[config.mk]
export PLATFORM = asap7
export DESIGN_NAME = multicycle_sequencer
export DESIGN_NICKNAME = d
export VERILOG_FILES = /design/src/rtl/multicycle_sequencer.sv
export SDC_FILE = /design/constraint.sdc
export NUM_CORES = 1
export LEC_CHECK = 0
export ABC_AREA = 1
export BUFFER_PORTS_ARGS = -buffer_cell BUFx2_ASAP7_75t_R
export CORE_MARGIN = 1
export CORE_UTILIZATION = 53
export CORNER = BC
export CTS_CLUSTER_DIAMETER = 20
export CTS_CLUSTER_SIZE = 12
export DETAILED_ROUTE_END_ITERATION = 12
export GPL_TIMING_DRIVEN = 0
export PLACE_DENSITY = 0.8
export SLEW_MARGIN = 30
export SYNTH_ARGS = -nofsm -noshare
export SYNTH_HDL_FRONTEND = slang
export SYNTH_SLANG_ARGS = --single-unit
[constraint.sdc]
# times in ps, capacitances in fF
create_clock -name clk -period 215 [get_ports clk]
set_input_delay 43 -clock clk [delete_from_list [all_inputs] [get_ports clk]]
set_output_delay 43 -clock clk [all_outputs]
set_load 5 [all_outputs]
[src/rtl/multicycle_sequencer.sv]
// Multi-cycle control FSM for the microRISC datapath: fetch, decode, execute, memory, writeback.
// It owns the shared memory port. A request that goes unanswered past TIMEOUT cycles traps in ERROR.
module multicycle_sequencer #(
    parameter int TIMEOUT   = 16,
    parameter int TIMEOUT_W = 5
) (
    input  logic       clk,
    input  logic       rst,
    input  logic       enable,
    input  logic       reg_write,
    input  logic       mem_read,
    input  logic       mem_write,
    input  logic       mem_to_reg,
    input  logic       branch,
    input  logic       branch_ne,
    input  logic       jump,
    input  logic       jump_reg,
    input  logic       link,
    input  logic       alu_zero,
    input  logic       mem_ready,
    output logic       mem_req,
    output logic       mem_we,
    output logic       addr_sel,
    output logic       ir_we,
    output logic       ab_we,
    output logic       alu_out_we,
    output logic       mdr_we,
    output logic       pc_we,
    output logic [1:0] pc_sel,
    output logic       rf_we,
    output logic [1:0] wb_sel,
    output logic       instr_done,
    output logic       bus_error,
    output logic [2:0] state
);

    typedef enum logic [2:0] {
        FETCH     = 3'd0,
        DECODE    = 3'd1,
        EXECUTE   = 3'd2,
        MEM       = 3'd3,
        WRITEBACK = 3'd4,
        ERROR     = 3'd7
    } state_t;

    localparam logic [TIMEOUT_W-1:0] WAIT_LAST = TIMEOUT_W'(TIMEOUT - 1);

    state_t               cur;
    state_t               nxt;
    logic [TIMEOUT_W-1:0] wait_cnt;
    logic                 wait_expired;

    always_ff @(posedge clk) begin
        if (rst) begin
            cur      <= FETCH;
            wait_cnt <= '0;
        end else begin
            cur <= nxt;
            if (nxt != cur || mem_ready)
                wait_cnt <= '0;
            else if (mem_req)
                wait_cnt <= wait_cnt + 1'b1;
        end
    end

    // The expiry test is evaluated only while a request is open. A ready in the same cycle takes precedence.
    assign wait_expired = (wait_cnt == WAIT_LAST);
    assign state        = rst ? 3'd0 : cur;

    always_comb begin
        nxt        = cur;
        mem_req    = 1'b0;
        mem_we     = 1'b0;
        addr_sel   = 1'b0;
        ir_we      = 1'b0;
        ab_we      = 1'b0;
        alu_out_we = 1'b0;
        mdr_we     = 1'b0;
        pc_we      = 1'b0;
        pc_sel     = 2'b00;
        rf_we      = 1'b0;
        wb_sel     = 2'b00;
        instr_done = 1'b0;
        bus_error  = 1'b0;
        if (!rst) begin
            unique case (cur)
                FETCH: begin
                    if (enable) begin
                        mem_req = 1'b1;
                        if (mem_ready) begin
                            ir_we = 1'b1;
                            pc_we = 1'b1;
                            nxt   = DECODE;
                        end else if (wait_expired) begin
                            nxt = ERROR;
                        end
                    end
                end
                DECODE: begin
                    ab_we = 1'b1;
                    nxt   = EXECUTE;
                end
                EXECUTE: begin
                    alu_out_we = 1'b1;
                    if (jump_reg) begin
                        pc_we      = 1'b1;
                        pc_sel     = 2'b11;
                        instr_done = 1'b1;
                        nxt        = FETCH;
                    end else if (jump) begin
                        // PC already holds PC+1 from fetch, which is the link value.
                        pc_we      = 1'b1;
                        pc_sel     = 2'b10;
                        rf_we      = link;
                        wb_sel     = link ? 2'b10 : 2'b00;
                        instr_done = 1'b1;
                        nxt        = FETCH;
                    end else if (branch) begin
                        pc_we      = alu_zero ^ branch_ne;
                        pc_sel     = (alu_zero ^ branch_ne) ? 2'b01 : 2'b00;
                        instr_done = 1'b1;
                        nxt        = FETCH;
                    end else if (mem_read || mem_write) begin
                        nxt = MEM;
                    end else if (reg_write) begin
                        nxt = WRITEBACK;
                    end else begin
                        instr_done = 1'b1;
                        nxt        = FETCH;
                    end
                end
                MEM: begin
                    mem_req  = 1'b1;
                    addr_sel = 1'b1;
                    mem_we   = mem_write;
                    if (mem_ready) begin
                        if (mem_read) begin
                            mdr_we = 1'b1;
                            nxt    = WRITEBACK;
                        end else begin
                            instr_done = 1'b1;
                            nxt        = FETCH;
                        end
                    end else if (wait_expired) begin
                        nxt = ERROR;
                    end
                end
                WRITEBACK: begin
                    rf_we      = 1'b1;
                    wb_sel     = mem_to_reg ? 2'b01 : 2'b00;
                    instr_done = 1'b1;
                    nxt        = FETCH;
                end
                ERROR: begin
                    bus_error = 1'b1;
                end
                default: nxt = FETCH;
            endcase
        end
    end

endmodule
[asap7_excerpts/config.mk]
# Excerpt of asap7/config.mk
# A value set with ?= is a default, which the design's own settings replace.
export DONT_USE_CELLS          = *x1p*_ASAP7* *xp*_ASAP7*
export DONT_USE_CELLS          += SDF* ICG*
export IO_PLACER_H             ?= M4
export IO_PLACER_V             ?= M5
export PLACE_DENSITY ?= 0.60
export MIN_ROUTING_LAYER       ?= M2
export MIN_CLK_ROUTING_LAYER   ?= M4
export MAX_ROUTING_LAYER       ?= M7
[asap7_excerpts/tech.lef]
# Excerpt of asap7/lef/asap7_tech_1x_201209.lef
LAYER M1
  TYPE ROUTING ;
  DIRECTION VERTICAL ;
  PITCH 0.036 ;
  WIDTH 0.018 ;
END M1
LAYER M2
  TYPE ROUTING ;
  DIRECTION HORIZONTAL ;
  WIDTH 0.018 ;
  PITCH 0.045 0.036 ;
END M2
LAYER M3
  TYPE ROUTING ;
  DIRECTION VERTICAL ;
  PITCH 0.036 ;
  WIDTH 0.018 ;
END M3
LAYER M4
  TYPE ROUTING ;
  DIRECTION HORIZONTAL ;
  PITCH 0.048 ;
  WIDTH 0.024 ;
END M4
LAYER M5
  TYPE ROUTING ;
  DIRECTION VERTICAL ;
  PITCH 0.048 ;
  WIDTH 0.024 ;
END M5
LAYER M6
  TYPE ROUTING ;
  DIRECTION HORIZONTAL ;
  PITCH 0.064 ;
  WIDTH 0.032 ;
END M6
LAYER M7
  TYPE ROUTING ;
  DIRECTION VERTICAL ;
  PITCH 0.064 ;
  WIDTH 0.032 ;
  TYPE ROUTING ;
  DIRECTION VERTICAL ;
END M7
# Excerpt of asap7/lef/asap7sc7p5t_28_R_1x_220121a.lef
SITE asap7sc7p5t
  CLASS CORE ;
  SIZE 0.054 BY 0.270 ;
END asap7sc7p5t
[asap7_excerpts/setRC.tcl]
# Excerpt of asap7/setRC.tcl
# Resistance in kohm and capacitance in fF, per um of wire. Final timing uses extracted values instead.
set_layer_rc -layer M2 -resistance 4.62311E-02 -capacitance 1.84542E-01
set_layer_rc -layer M3 -resistance 3.63251E-02 -capacitance 1.53955E-01
set_layer_rc -layer M4 -resistance 2.03083E-02 -capacitance 1.89434E-01
set_layer_rc -layer M5 -resistance 1.93005E-02 -capacitance 1.71593E-01
set_layer_rc -layer M6 -resistance 1.18619E-02 -capacitance 1.76146E-01
set_layer_rc -layer M7 -resistance 1.25311E-02 -capacitance 1.47030E-01
set_wire_rc -signal -resistance 3.23151E-02 -capacitance 1.73323E-01
set_wire_rc -clock -resistance 5.13971E-02 -capacitance 1.44549E-01
[asap7_excerpts/cells.lib]
/* An excerpt, not the whole library; the values are those that the flow read. Cells: for some kinds
   of gate, the type with the most total area after synthesis of the first run. Some cells of the
   worst setup path after layout of the first run are included. Delay tables are given for some arcs
   of that path, cut to the rows and columns near its slews and loads. Where several tables fit an
   arc's edges, the slowest sets its delay; tables that set no delay on this path are left out. The
   other tables are samples, cut to their first index points. Units and nominal conditions, the same
   in each file, are given once. Everything else is left out. */
/* asap7/lib/NLDM/asap7sc7p5t_AO_RVT_FF_nldm_211120.lib.gz */
library (asap7sc7p5t_AO_RVT_FF_nldm_211120) {
  delay_model : table_lookup;
  capacitive_load_unit (1,ff);
  leakage_power_unit : "1pW";
  time_unit : "1ps";
  voltage_unit : "1V";
  nom_temperature : 0;
  nom_voltage : 0.77;
  operating_conditions (PVT_0P77V_0C) {
    process : 1;
    temperature : 0;
    voltage : 0.77;
  }
  lu_table_template (delay_template_7x7_x1) {
    variable_1 : input_net_transition;
    variable_2 : total_output_net_capacitance;
  }
  cell (AO21x1_ASAP7_75t_R) {
    area : 0.08748;
    pin (Y) {
      direction : output;
      function : "(A1 * A2) + (B)";
      max_capacitance : 46.08;
      timing () {
        related_pin : "B";
        timing_sense : positive_unate;
        timing_type : combinational;
        when : "(!A1 * A2)";
        cell_fall (delay_template_7x7_x1) {
          index_1 ("10, 20, 40");
          index_2 ("0.72, 1.44, 2.88");
          values ( \
            "16.1007, 18.2854, 22.0666", \
            "18.1893, 20.3957, 24.1997", \
            "21.4145, 23.7052, 27.5874" \
          );
        }
      }
    }
    pin (A1) {
      direction : input;
      capacitance : 0.620008;
      rise_capacitance : 0.620008;
      fall_capacitance : 0.611597;
    }
    pin (A2) {
      direction : input;
      capacitance : 0.634173;
      rise_capacitance : 0.634173;
      fall_capacitance : 0.634001;
    }
    pin (B) {
      direction : input;
      capacitance : 0.634463;
      rise_capacitance : 0.626818;
      fall_capacitance : 0.634463;
    }
  }
  cell (AOI21x1_ASAP7_75t_R) {
    area : 0.11664;
    leakage_power () {
      value : 80.7926;
    }
    pin (Y) {
      direction : output;
      function : "(!A1 * !B) + (!A2 * !B)";
      max_capacitance : 23.04;
    }
    pin (A1) {
      direction : input;
      capacitance : 1.23979;
      rise_capacitance : 1.22328;
      fall_capacitance : 1.23979;
    }
    pin (A2) {
      direction : input;
      capacitance : 1.08977;
      rise_capacitance : 1.08884;
      fall_capacitance : 1.08977;
    }
    pin (B) {
      direction : input;
      capacitance : 1.24162;
      rise_capacitance : 1.24162;
      fall_capacitance : 1.23913;
    }
  }
}
/* asap7/lib/NLDM/asap7sc7p5t_INVBUF_RVT_FF_nldm_220122.lib.gz */
library (asap7sc7p5t_INVBUF_RVT_FF_nldm_211120) {
  lu_table_template (delay_template_7x7_x1) {
    variable_1 : input_net_transition;
    variable_2 : total_output_net_capacitance;
  }
  cell (BUFx3_ASAP7_75t_R) {
    area : 0.08748;
    pin (Y) {
      direction : output;
      function : "A";
      max_capacitance : 92.16;
      timing () {
        related_pin : "A";
        timing_sense : positive_unate;
        timing_type : combinational;
        cell_fall (delay_template_7x7_x1) {
          index_1 ("5, 10");
          index_2 ("2.88, 5.76");
          values ( \
            "13.7857, 16.5021", \
            "15.4008, 18.1104" \
          );
        }
      }
    }
    pin (A) {
      direction : input;
      capacitance : 0.693513;
      rise_capacitance : 0.693366;
      fall_capacitance : 0.693513;
    }
  }
}
/* asap7/lib/NLDM/asap7sc7p5t_SIMPLE_RVT_FF_nldm_211120.lib.gz */
library (asap7sc7p5t_SIMPLE_RVT_FF_nldm_250407) {
  lu_table_template (delay_template_7x7) {
    variable_1 : input_net_transition;
    variable_2 : total_output_net_capacitance;
  }
  power_lut_template (power_template_7x7) {
    variable_1 : input_transition_time;
    variable_2 : total_output_net_capacitance;
  }
  cell (NAND2x1_ASAP7_75t_R) {
    area : 0.08748;
    cell_leakage_power : 73.0228;
    leakage_power () {
      value : 73.0228;
    }
    pin (Y) {
      direction : output;
      function : "(!A) + (!B)";
      max_capacitance : 46.08;
    }
    pin (A) {
      direction : input;
      capacitance : 1.07898;
      rise_capacitance : 1.07898;
      fall_capacitance : 1.04531;
    }
    pin (B) {
      direction : input;
      capacitance : 1.08055;
      rise_capacitance : 1.07894;
      fall_capacitance : 1.08055;
    }
  }
  cell (NAND2x2_ASAP7_75t_R) {
    area : 0.1458;
    pin (Y) {
      direction : output;
      function : "(!A) + (!B)";
      max_capacitance : 92.16;
      timing () {
        related_pin : "B";
        timing_sense : negative_unate;
        timing_type : combinational;
        cell_rise (delay_template_7x7) {
          index_1 ("10, 20");
          index_2 ("2.88, 5.76, 11.52, 23.04");
          values ( \
            "10.0419, 14.0515, 21.8378, 37.182", \
            "12.9648, 17.418, 25.23, 40.6147" \
          );
        }
      }
    }
    pin (A) {
      direction : input;
      capacitance : 2.09909;
      rise_capacitance : 2.09909;
      fall_capacitance : 2.03619;
    }
    pin (B) {
      direction : input;
      capacitance : 2.22176;
      rise_capacitance : 2.21795;
      fall_capacitance : 2.22176;
    }
  }
  cell (NOR2x2_ASAP7_75t_R) {
    area : 0.1458;
    pin (Y) {
      direction : output;
      function : "(!A * !B)";
      max_capacitance : 92.16;
      timing () {
        related_pin : "B";
        timing_sense : negative_unate;
        timing_type : combinational;
        cell_fall (delay_template_7x7) {
          index_1 ("10, 20, 40");
          index_2 ("1.44, 2.88, 5.76");
          values ( \
            "7.20706, 9.18673, 12.7118", \
            "8.93499, 11.553, 15.7468", \
            "11.2469, 14.6501, 20.1329" \
          );
        }
      }
    }
    pin (A) {
      direction : input;
      capacitance : 2.10831;
      rise_capacitance : 2.03878;
      fall_capacitance : 2.10831;
    }
    pin (B) {
      direction : input;
      capacitance : 2.22658;
      rise_capacitance : 2.22658;
      fall_capacitance : 2.22236;
    }
  }
  cell (NOR3x1_ASAP7_75t_R) {
    area : 0.16038;
    cell_leakage_power : 48.4867;
    leakage_power () {
      value : 48.4867;
    }
    pin (Y) {
      direction : output;
      function : "(!A * !B * !C)";
      max_capacitance : 46.08;
      internal_power () {
        related_pin : "C";
        rise_power (power_template_7x7) {
          index_1 ("5, 10");
          index_2 ("0.72, 1.44");
          values ( \
            "1.27169, 1.27575", \
            "1.26203, 1.26694" \
          );
        }
      }
    }
    pin (A) {
      direction : input;
      capacitance : 1.43523;
      rise_capacitance : 1.43523;
      fall_capacitance : 1.43052;
    }
    pin (B) {
      direction : input;
      capacitance : 1.39649;
      rise_capacitance : 1.34722;
      fall_capacitance : 1.39649;
    }
    pin (C) {
      direction : input;
      capacitance : 1.3572;
      rise_capacitance : 1.30257;
      fall_capacitance : 1.3572;
    }
  }
}
/* asap7/lib/NLDM/asap7sc7p5t_SEQ_RVT_FF_nldm_220123.lib */
library (asap7sc7p5t_SEQ_RVT_FF_nldm_220123) {
  power_lut_template (passive_power_template_7x1) {
    variable_1 : input_transition_time;
  }
  cell (DFFHQNx1_ASAP7_75t_R) {
    area : 0.2916;
    leakage_power () {
      value : 150.698;
    }
    pin (QN) {
      direction : output;
      function : "IQN";
      max_capacitance : 46.08;
    }
    pin (CLK) {
      direction : input;
      capacitance : 0.52201;
      rise_capacitance : 0.517449;
      fall_capacitance : 0.52201;
      internal_power () {
        when : "(!D * !QN)";
        fall_power (passive_power_template_7x1) {
          index_1 ("5, 10");
          values ( \
            "0.729938, 0.724046" \
          );
        }
      }
    }
    pin (D) {
      direction : input;
      capacitance : 0.62135;
      rise_capacitance : 0.62135;
      fall_capacitance : 0.619256;
    }
    ff (IQN,IQNN) {
      clocked_on : "CLK";
      next_state : "!D";
    }
  }
}
-- Word level (Yosys, flattened, before mapping)
Index checks and enable logic that the tools add are counted.
- register bits: 8
- logic and storage cells: 79
- input bits: 14
- output and inout bits: 18
- add/sub/neg operators: 1
- bitwise operators: 1
- eq/ne operators: 7
- multiplexer cells: 64
- reduce and logical (&&, ||, !) cells: 4
- operators with widths (kind ; number):
    2-to-1 mux 1 bit ; 38
    2-to-1 mux 3 bit ; 12
    2-to-1 mux 2 bit ; 8
    one-hot mux 3 bit (5 select lines) ; 1
    == test 3 x 2 -> 1 bit (second input constant) ; 2
    == test 3 bit (second input constant) ; 2
    one-hot mux 1 bit (2 select lines) ; 3
    adder 5 x 1 -> 5 bit (second input constant) ; 1
    == test 5 x 4 -> 1 bit (second input constant) ; 1
    one-hot mux 2 bit (2 select lines) ; 1
    == test 3 x 1 -> 1 bit (second input constant) ; 1
    logical NOT 3 bit ; 1
    != test 3 bit ; 1
    one-hot mux 1 bit (3 select lines) ; 1
    logical OR 1 bit ; 2
    OR reduction 2 bit ; 1
    XOR 1 bit ; 1

-- Depth between registers and ports, before layout
Gate-level depths: netlist of the first run.
- word-level depth: 10
- gate-level depth with buffers: 10
- mapped depth without buffers: 9

-- Worst setup path before layout of the first run
No wires, ideal clock.
- path kind: input to output
- start point: input rst
- end point: output rf_we
- buffers on the path: 1
- path slack: -20.6 ps
- data required time: 172.0 ps
- data arrival time: 192.6 ps
- stages: 6
- cells stage by stage: BUFx3 -> NOR2x1 -> INVx1 -> NOR2x1 -> AND3x1 -> AO21x1
- word-level cells in the longest chain between the ends: 1
- ends and longest elaborated chain (element ; RTL line ; source):
    from (decl) ; 8 ; input logic rst,
    2-to-1 mux 1 bit ; 85 ; if (!rst) begin
    to (decl) ; 30 ; output logic rf_we,
Every way passes these cells.

-- Worst setup path in the final report of the first run
- start point: register cur[0]
- end point: output pc_we
- word-level cells in the longest chain between the ends: 3
- elaborated cells between the ends (all ways): 4
- those cells by class: 1 x eq/ne; 2 x mux; 1 x reduce/logical
- ends and longest elaborated chain (element ; RTL line ; source):
    from (decl) ; 48 ; state_t cur;
    from (signal assigned) ; 58 ; cur <= nxt;
    == test 3 x 2 -> 1 bit / logical NOT 3 bit (equally long branches) ; 86 ; unique case (cur)
    one-hot mux 1 bit (2 select lines) (*) ; 86 ;
    2-to-1 mux 1 bit (*) ; 85 ;
    to (decl) ; 28 ; output logic pc_we,
Every way passes the cells marked *; elsewhere a longest branch is shown, timed or not.

-- Use of the excerpt's cells after synthesis of the first run
- instances and area (library cell ; number ; total area (um^2)):
    DFFHQNx1 ; 8 ; 2.333
    NOR3x1 ; 10 ; 1.604
    NAND2x1 ; 14 ; 1.225
    AOI21x1 ; 9 ; 1.050
    AO21x1 ; 5 ; 0.437
    NAND2x2 ; 3 ; 0.437
    NOR2x2 ; 2 ; 0.292
    BUFx3 ; 1 ; 0.087
    types not in the excerpt (14) ; 76 ; 7.144
    all cells ; 128 ; 14.609

-- Slew, load and delay along the final worst setup path of the first run
Extracted parasitics: loads include the wires, and delays are computed at the effective capacitance, not at the whole load.
- path kind: register to output
- launch clock arrival: 27.8 ps
- arcs (library cell ; pins ; transitions ; wire delay to the input (ps) ; input slew (ps) ; fanout ; load (fF) ; arc delay (ps) ; arrival at the output (ps)):
    DFFHQNx1 ; CLK to QN ; rise to fall ; 0.0 ; 11.6 ; 1 ; 1.47 ; 37.8 ; 65.6
    BUFx12 ; A to Y ; fall to fall ; 0.1 ; 17.5 ; 6 ; 8.97 ; 22.3 ; 88.1
    NAND2x2 ; B to Y ; fall to rise ; 0.9 ; 10.9 ; 4 ; 6.80 ; 15.4 ; 104.4
    NOR2x2 ; B to Y ; rise to fall ; 0.8 ; 26.5 ; 2 ; 3.15 ; 12.8 ; 118.0
    NAND2x2 ; A to Y ; fall to rise ; 0.5 ; 15.1 ; 2 ; 2.17 ; 11.9 ; 130.3
    NOR2x1 ; B to Y ; rise to fall ; 0.2 ; 13.2 ; 2 ; 1.40 ; 9.6 ; 140.2
    AO21x1 ; B to Y ; fall to fall ; 0.1 ; 15.1 ; 1 ; 0.80 ; 17.4 ; 157.7
    BUFx3 ; A to Y ; fall to fall ; 0.1 ; 7.6 ; 1 ; 5.15 ; 16.5 ; 174.3
- data arrival time: 174.7 ps
- data required time: 172.0 ps
- path slack: -2.7 ps

==> summary.md, run 1 <==
| Metric | Value |
|---|---|
| Wire length on M3 | `162 µm` |
| Status | `finished, violations left` |
| Ant. Diodes | `0` |
| GRT Total Usage | `0.0767` |
| DRT Pass-1 Iters | `2` |
| Hold Path Origin | `rst` |
| Synthesized Nets | `142` |
| Final Cycle Share | `1.01` |
| Kind of critical path | `reg2out` |
| Post-Layout Cell Count | `215` |
| Actual slew at the worst max-slew pin | `53.6 ps` |
| Seq pwr share | `0.365` |
| Maxcap violations | `0` |
| Critical Path, Cell by Cell | `BUFx12, NAND2x2, NOR2x2, NAND2x2, NOR2x1, AO21x1, BUFx3` |
| Power share of the clock group | `0.239` |
| Share of cells above drive strength 1 | `0.475` |
| Max Root-Sink Buffers | `2` |
| Final wirelength | `315 µm` |
| Fin crit period | `218 ps` |
| Vias | `1,260` |
| Hold worst-path end | `cur[2]$_SDFF_PP0_` |
| Die ar. | `52.6 µm²` |
| Synthesized area | `14.6 µm²` |
| Hold WC Path Type | `in2reg` |
| Switching part of the total | `0.357` |
| HPWL after DPL | `246 µm` |
| Distinct cell type count after synthesis | `22` |
| RSZ-0062 raised after global routing | `yes` |
| Max Slew Vio Count | `0` |
| Failing checks | `setup timing` |
| First-pass GRT wire length | `514 µm` |
| Worst-path maximum fanout | `6` |
| I/O Pins | `32` |
| Final Wtd Congestion | `0.481` |
| Cts bufs inserted | `3` |
| WP data arrival | `175 ps` |
| Worst-Skew Late Latency | `28 ps` |
| Routed length on M2 | `105 µm` |
| Worst slew margin | `0.833` |
| Clock root buffer | `BUFx2` |
| Yosys warning count | `1` |
| P per Cell Area | `7940 nW/µm²` |
| Uppermost layer routed | `M5` |
| Instance count on the critical path | `7` |
| Nets@finish | `193` |
| Leak | `14.1 nW` |
| Synthesized instance count | `128` |
| Grt ovf | `0` |
| Reg2Reg Depth | `9` |
| Total clock sinks | `8` |
| Logic pwr share | `0.396` |
| Average size of a mapped cell | `0.114 µm²` |
| Peak VDD IR | `5.95 mV` |
| Most frequent cells in the layout | `BUFx2, BUFx3, INVx1, NOR2x1, NAND2x1` |
| Commonest non-fill, non-tap cell in the layout | `BUFx2` |
| Core outline area | `26.6 µm²` |
| CTS H-tree lvls | `1` |
| Starting DRT DRC Count | `4` |
| Peak Freq | `4590 MHz` |
| Dpl cells | `196` |
| Chip height | `7.25 µm` |
| Initial cell density of the core | `0.549` |
| Port buffer count | `30` |
| Residual DRC count | `0` |
| R2R Path Start | `cur[0]$_SDFF_PP0_` |
| Design Power | `159 µW` |
| # setup viols final | `2` |
| RR Endpoint | `wait_cnt[2]$_SDFFE_PP0P_` |
| Crit-path slowest cell | `DFFHQNx1` |
| Startpoint Class | `flop` |
| Routed Antenna Nets | `0` |
| Final hold viol count | `0` |
| CP most frequent cell | `NAND2x2` |
| Std-Cell Rows | `19` |
| Critical path's top delay family | `simple AND/OR/NAND/NOR gates` |
| Clock-pin slew on the worst setup and hold paths | `12 ps` |
| CTS tree | `built` |
| Fillers | `144` |
| Largest net degree at the start of global routing | `11` |
| R2R setup slack | `11 ps` |
| Routed wl M4 | `28 µm` |
| TNS Setup | `-3.76 ps` |
| Post-route worst setup slack | `-2.70 ps` |
| Register bit total from synthesis | `8` |
| WP data required | `172 ps` |
| Int Power | `102 µW` |
| Layout Skew | `1.48 ps` |
| Vias/cell | `5.86` |
| Vias in the first global route | `1,262` |
| Worst setup EP type | `output pin` |
| Area growth from synthesis to layout | `36.9%` |
| Die width | `7.25 µm` |
| Per-cell routed wire length | `1.47 µm` |
| CP bufs+invs | `2` |
| Crit path largest cell delay | `38 ps` |
| Register area share after synthesis | `0.160` |
| WHS Path Cells | `2` |
| Net switching power | `56.7 µW` |
cells by family (layout without fill, tap and decap cells):
| group | Yosys count | count (layout) | synth area share |
|---|---|---|---|
| compound gates | 28 | 28 | 0.217 |
| xor+xnor | 3 | 3 | 0.0329 |
| buf+inv | 24 | 73 | 0.107 |
| simple gates | 65 | 65 | 0.484 |
| flops | 8 | 8 | 0.160 |
synth_stat cells (all sizes together):
cell | instances | area [µm²]
INV | 20 | 0.919
NOR2 | 20 | 1.87
NAND2 | 17 | 1.66
NOR3 | 10 | 1.60
AOI21 | 9 | 1.05
DFFHQN | 8 | 2.33
AND2 | 7 | 0.612
AND3 | 6 | 0.525
OAI21 | 6 | 0.700
AO21 | 5 | 0.437
NAND3 | 5 | 0.802
OA21 | 5 | 0.510
BUF | 4 | 0.642
AOI211 | 2 | 0.350
XNOR2 | 2 | 0.321
AO32 | 1 | 0.117
XOR2 | 1 | 0.160
metal layers:
metal / vias up / global-route usage
M7: - / 0
M2: 647 / 0.147
M1: 511 / -
M6: 0 / 0
M5: 0 / 0.0299
M3: 73 / 0.164
M4: 29 / 0.0317
power by group through the flow:
stage	registers, mW	logic (mW)	clock network, mW
after detailed placement	0.0599	0.0531	0
after global routing	0.0580	0.0648	0.0399
after floorplan	0.0598	0.0399	0
final	0.0580	0.0629	0.0380
after CTS	0.0580	0.0590	0.0378
after global placement	0.0598	0.0524	0
what timing repair did:
item	in CTS	in global routing
endpoints found under the hold margin	0	0
pin swaps	5	2
endpoints found under the setup margin	5	5
hold buffers	0	0
gates resized for setup	9	3
setup buffers	9	7
worst max-delay path by stage:
stage / endpoint / slack (ps) / from
final: pc_we / -3 / cur[0]$_SDFF_PP0_
after global routing: pc_we / -8 / cur[0]$_SDFF_PP0_
after CTS: pc_we / -3 / cur[0]$_SDFF_PP0_
after detailed placement: wait_cnt[2]$_SDFFE_PP0P_ / 8 / jump_reg
after global placement: wait_cnt[3]$_SDFFE_PP0P_ / 10 / jump_reg
after floorplan: rf_we / 6 / rst
stage by stage:
| stage | util | worst slack, ps | hold slack (ps) | instance area (µm²) |
|---|---|---|---|---|
| after floorplan | - | 6.25 | 55.3 | 14.8 |
| after global placement | 0.679 | 9.98 | 59.3 | 18.1 |
| after detailed placement | 0.679 | 8.16 | 60.3 | 18.1 |
| after CTS | 0.725 | -2.83 | 31.1 | 19.3 |
| after global routing | 0.752 | -8.06 | 31.0 | 20.0 |
| final | 0.752 | -2.70 | 31.4 | 20.0 |
flip-flops by register name, summed over array words and instances, names as in the netlist:
register / flops
wait_cnt: 5
cur: 3
area by class of cell:
cell class / instances / area (µm²) / area share
repair buffers: 46 / 3.69 / 0.184
inverters: 20 / 0.948 / 0.0474
clock buffers: 3 / 0.219 / 0.0109
plain buffers: 4 / 0.612 / 0.0306
multi-input cells: 96 / 11.1 / 0.555
flip-flops and latches: 8 / 2.33 / 0.117
well taps: 38 / 1.11 / 0.0554
Note: power is estimated with default switching activity, not from simulation.
==> run 2: changes to the inputs <==
- CORE_UTILIZATION: 53 -> 35
- PLACE_DENSITY: 0.8 -> 0.57
==> summary.md, run 2 (synthesis results as in run 1) <==
| Metric | Value |
|---|---|
| Most frequent cells in the layout | `BUFx2, BUFx3, INVx1` |
| Core outline area | `39.9 µm² (+50%)` |
| Worst hold slack | `31.6 ps (+0.216 ps)` |
| Vias in the first global route | `1,177 (-6.7%)` |
| Startpoint Class | `flop` |
| Final Wtd Congestion | `0.492 (+2.3%)` |
| I/O Pins | `32 (unchanged)` |
| Total clock sinks | `8 (unchanged)` |
| Peak VDD IR | `2.44 mV (-59%)` |
| Design Power | `162 µW (+1.7%)` |
| Residual DRC count | `0 (unchanged)` |
| Leak | `14.8 nW (+5.1%)` |
| Final wirelength | `321 µm (+1.9%)` |
| Peak Freq | `4590 MHz (-0.15%)` |
| Worst setup EP type | `output pin` |
| Fin area | `20.8 µm² (+3.8%)` |
| Port buffer count | `30 (unchanged)` |
| Placed instance area | `18.3 µm² (+1.3%)` |
| WHS Path Cells | `2 (unchanged)` |
| Actual slew at the worst max-slew pin | `52.4 ps (-1.16 ps)` |
| Fillers | `208 (+44%)` |
| Max Slew Vio Count | `0 (unchanged)` |
| R2R setup slack | `4 ps (-7 ps)` |
| Area growth from synthesis to layout | `42.1%` |
| Largest register FFs | `5 (unchanged)` |
| Routed length on M2 | `127 µm (+21%)` |
| Initial cell density of the core | `0.366 (-0.183)` |
| Kind of critical path | `reg2out` |
| Worst-path maximum fanout | `5 (-1)` |
| Chip height | `8.46 µm (+17%)` |
| GRT Total Usage | `0.0598 (-0.0169)` |
| Maxcap violations | `0 (unchanged)` |
| Starting DRT DRC Count | `13 (+9)` |
| Fin crit period | `218 ps (+0.333 ps)` |
| First-pass GRT wire length | `528 µm (+2.7%)` |
| Worst slew margin | `0.836 (+0.00363)` |
| Vias/cell | `5.42 (-7.5%)` |
| Post-route worst setup slack | `-3.03 ps (-0.333 ps)` |
| Largest register by flop count | `wait_cnt` |
| Biggest regs | `wait_cnt: 5 flops, cur: 3 flops` |
| Per-cell routed wire length | `1.42 µm (-3.1%)` |
| Final Cycle Share | `1.01 (+0.00155)` |
| Commonest non-fill, non-tap cell in the layout | `BUFx2` |
| Vias | `1,225 (-2.8%)` |
| WP data arrival | `175 ps (about the same)` |
| Clock-pin slew on the worst setup and hold paths | `11 ps (about the same)` |
| Die width | `8.46 µm (+17%)` |
| DRT Pass-1 Iters | `3 (+1)` |
| Ant. Diodes | `0 (unchanged)` |
| P per Cell Area | `7790 nW/µm² (-2.0%)` |
| CTS tree | `built` |
| # setup viols final | `2 (unchanged)` |
| Die ar. | `71.6 µm² (+36%)` |
| HPWL after DPL | `252 µm (+2.2%)` |
| Layout Skew | `1.23 ps (-0.251 ps)` |
| Cts bufs inserted | `3 (unchanged)` |
| Failing checks | `setup timing` |
| Clock root buffer | `BUFx2` |
| WP data required | `172 ps (about the same)` |
| Worst-Skew Late Latency | `28 ps (about the same)` |
| Std-Cell Rows | `23 (+4)` |
| Max Root-Sink Buffers | `2 (unchanged)` |
| RSZ-0062 raised after global routing | `yes` |
| Final hold viol count | `0 (unchanged)` |
| TNS Setup | `-4.36 ps (-0.602 ps)` |
| Largest net degree at the start of global routing | `10 (-1)` |
| CTS H-tree lvls | `1 (unchanged)` |
| Nets@finish | `196 (+1.6%)` |
| Grt ovf | `0 (unchanged)` |
| Routed wl M4 | `18 µm (-36%)` |
| Reg2Reg Depth | `10 (+1)` |
| Wire length on M3 | `155 µm (-4.3%)` |
| Hold WC Path Type | `in2reg` |
| Share of cells above drive strength 1 | `0.489 (+0.0143)` |
| Status | `finished, violations left` |
| Routed Antenna Nets | `0 (unchanged)` |
| Final core utilization | `0.520 (-0.232)` |
run 2: cell count changes in the layout (fill, tap and decap cells not counted):
cell | previous run | this run
BUFx2 | 30 | 27
BUFx6f | 3 | 6
NOR2x1 | 16 | 15
INVx3 | 1 | 0
INVx2 | 3 | 4
NOR2x2 | 4 | 5
BUFx3 | 19 | 22
run 2: layout make-up:
class	instances	area, µm²	area share
multi-input cells	96	11.2	0.537
repair buffers	49	4.17	0.201
flip-flops and latches	8	2.33	0.112
well taps	46	1.34	0.0646
inverters	20	0.933	0.0449
plain buffers	4	0.612	0.0295
clock buffers	3	0.219	0.0105
run 2: per-stage QoR:
| stage | instances | setup WS (ps) |
|---|---|---|
| after floorplan | 128 | 6.25 |
| after global placement | 204 | 9.23 |
| after detailed placement | 204 | 8.22 |
| after CTS | 219 | -3.85 |
| after global routing | 226 | -9.34 |
| final | 226 | -3.03 |
run 2: repair_timing:
item                                    4_1_cts  5_1_grt
hold buffers                                  0        0
resized for setup                            11        6
setup buffers                                12        7
pin swaps                                     5       13
endpoints found under the setup margin        5       11
run 2: power by group:
group          internal (mW)  switching (mW)
Clock                 0.0187          0.0192
Combinational         0.0285          0.0372
Sequential            0.0574        0.000605
Total                  0.105          0.0571
run 2: layer usage:
metal,track usage,share of wire,vias up
M2,0.127,0.40,629
M5,0.0271,0.062,0
M1,-,-,517
M6,0,0,0
M3,0.118,0.48,56
M4,0.0192,0.056,23
M7,0,0,-
run 2: worst paths after layout:
| kind | start | end |
|---|---|---|
| worst max register to register | cur[0]$_SDFF_PP0_ | wait_cnt[3]$_SDFFE_PP0P_ |
| worst min-delay path | rst | cur[2]$_SDFF_PP0_ |
| worst max-delay path | cur[0]$_SDFF_PP0_ | rf_we |
| worst min register to register | wait_cnt[0]$_SDFFE_PP0P_ | wait_cnt[0]$_SDFFE_PP0P_ |
run 2: critical path: stages (launching register included):
cell and delay, ps:
DFFHQNx1 38, BUFx12 22, NAND2x2 12, BUFx6f 15, NOR2x2 10, AND3x2 15
AO21x2 18, BUFx6f 14
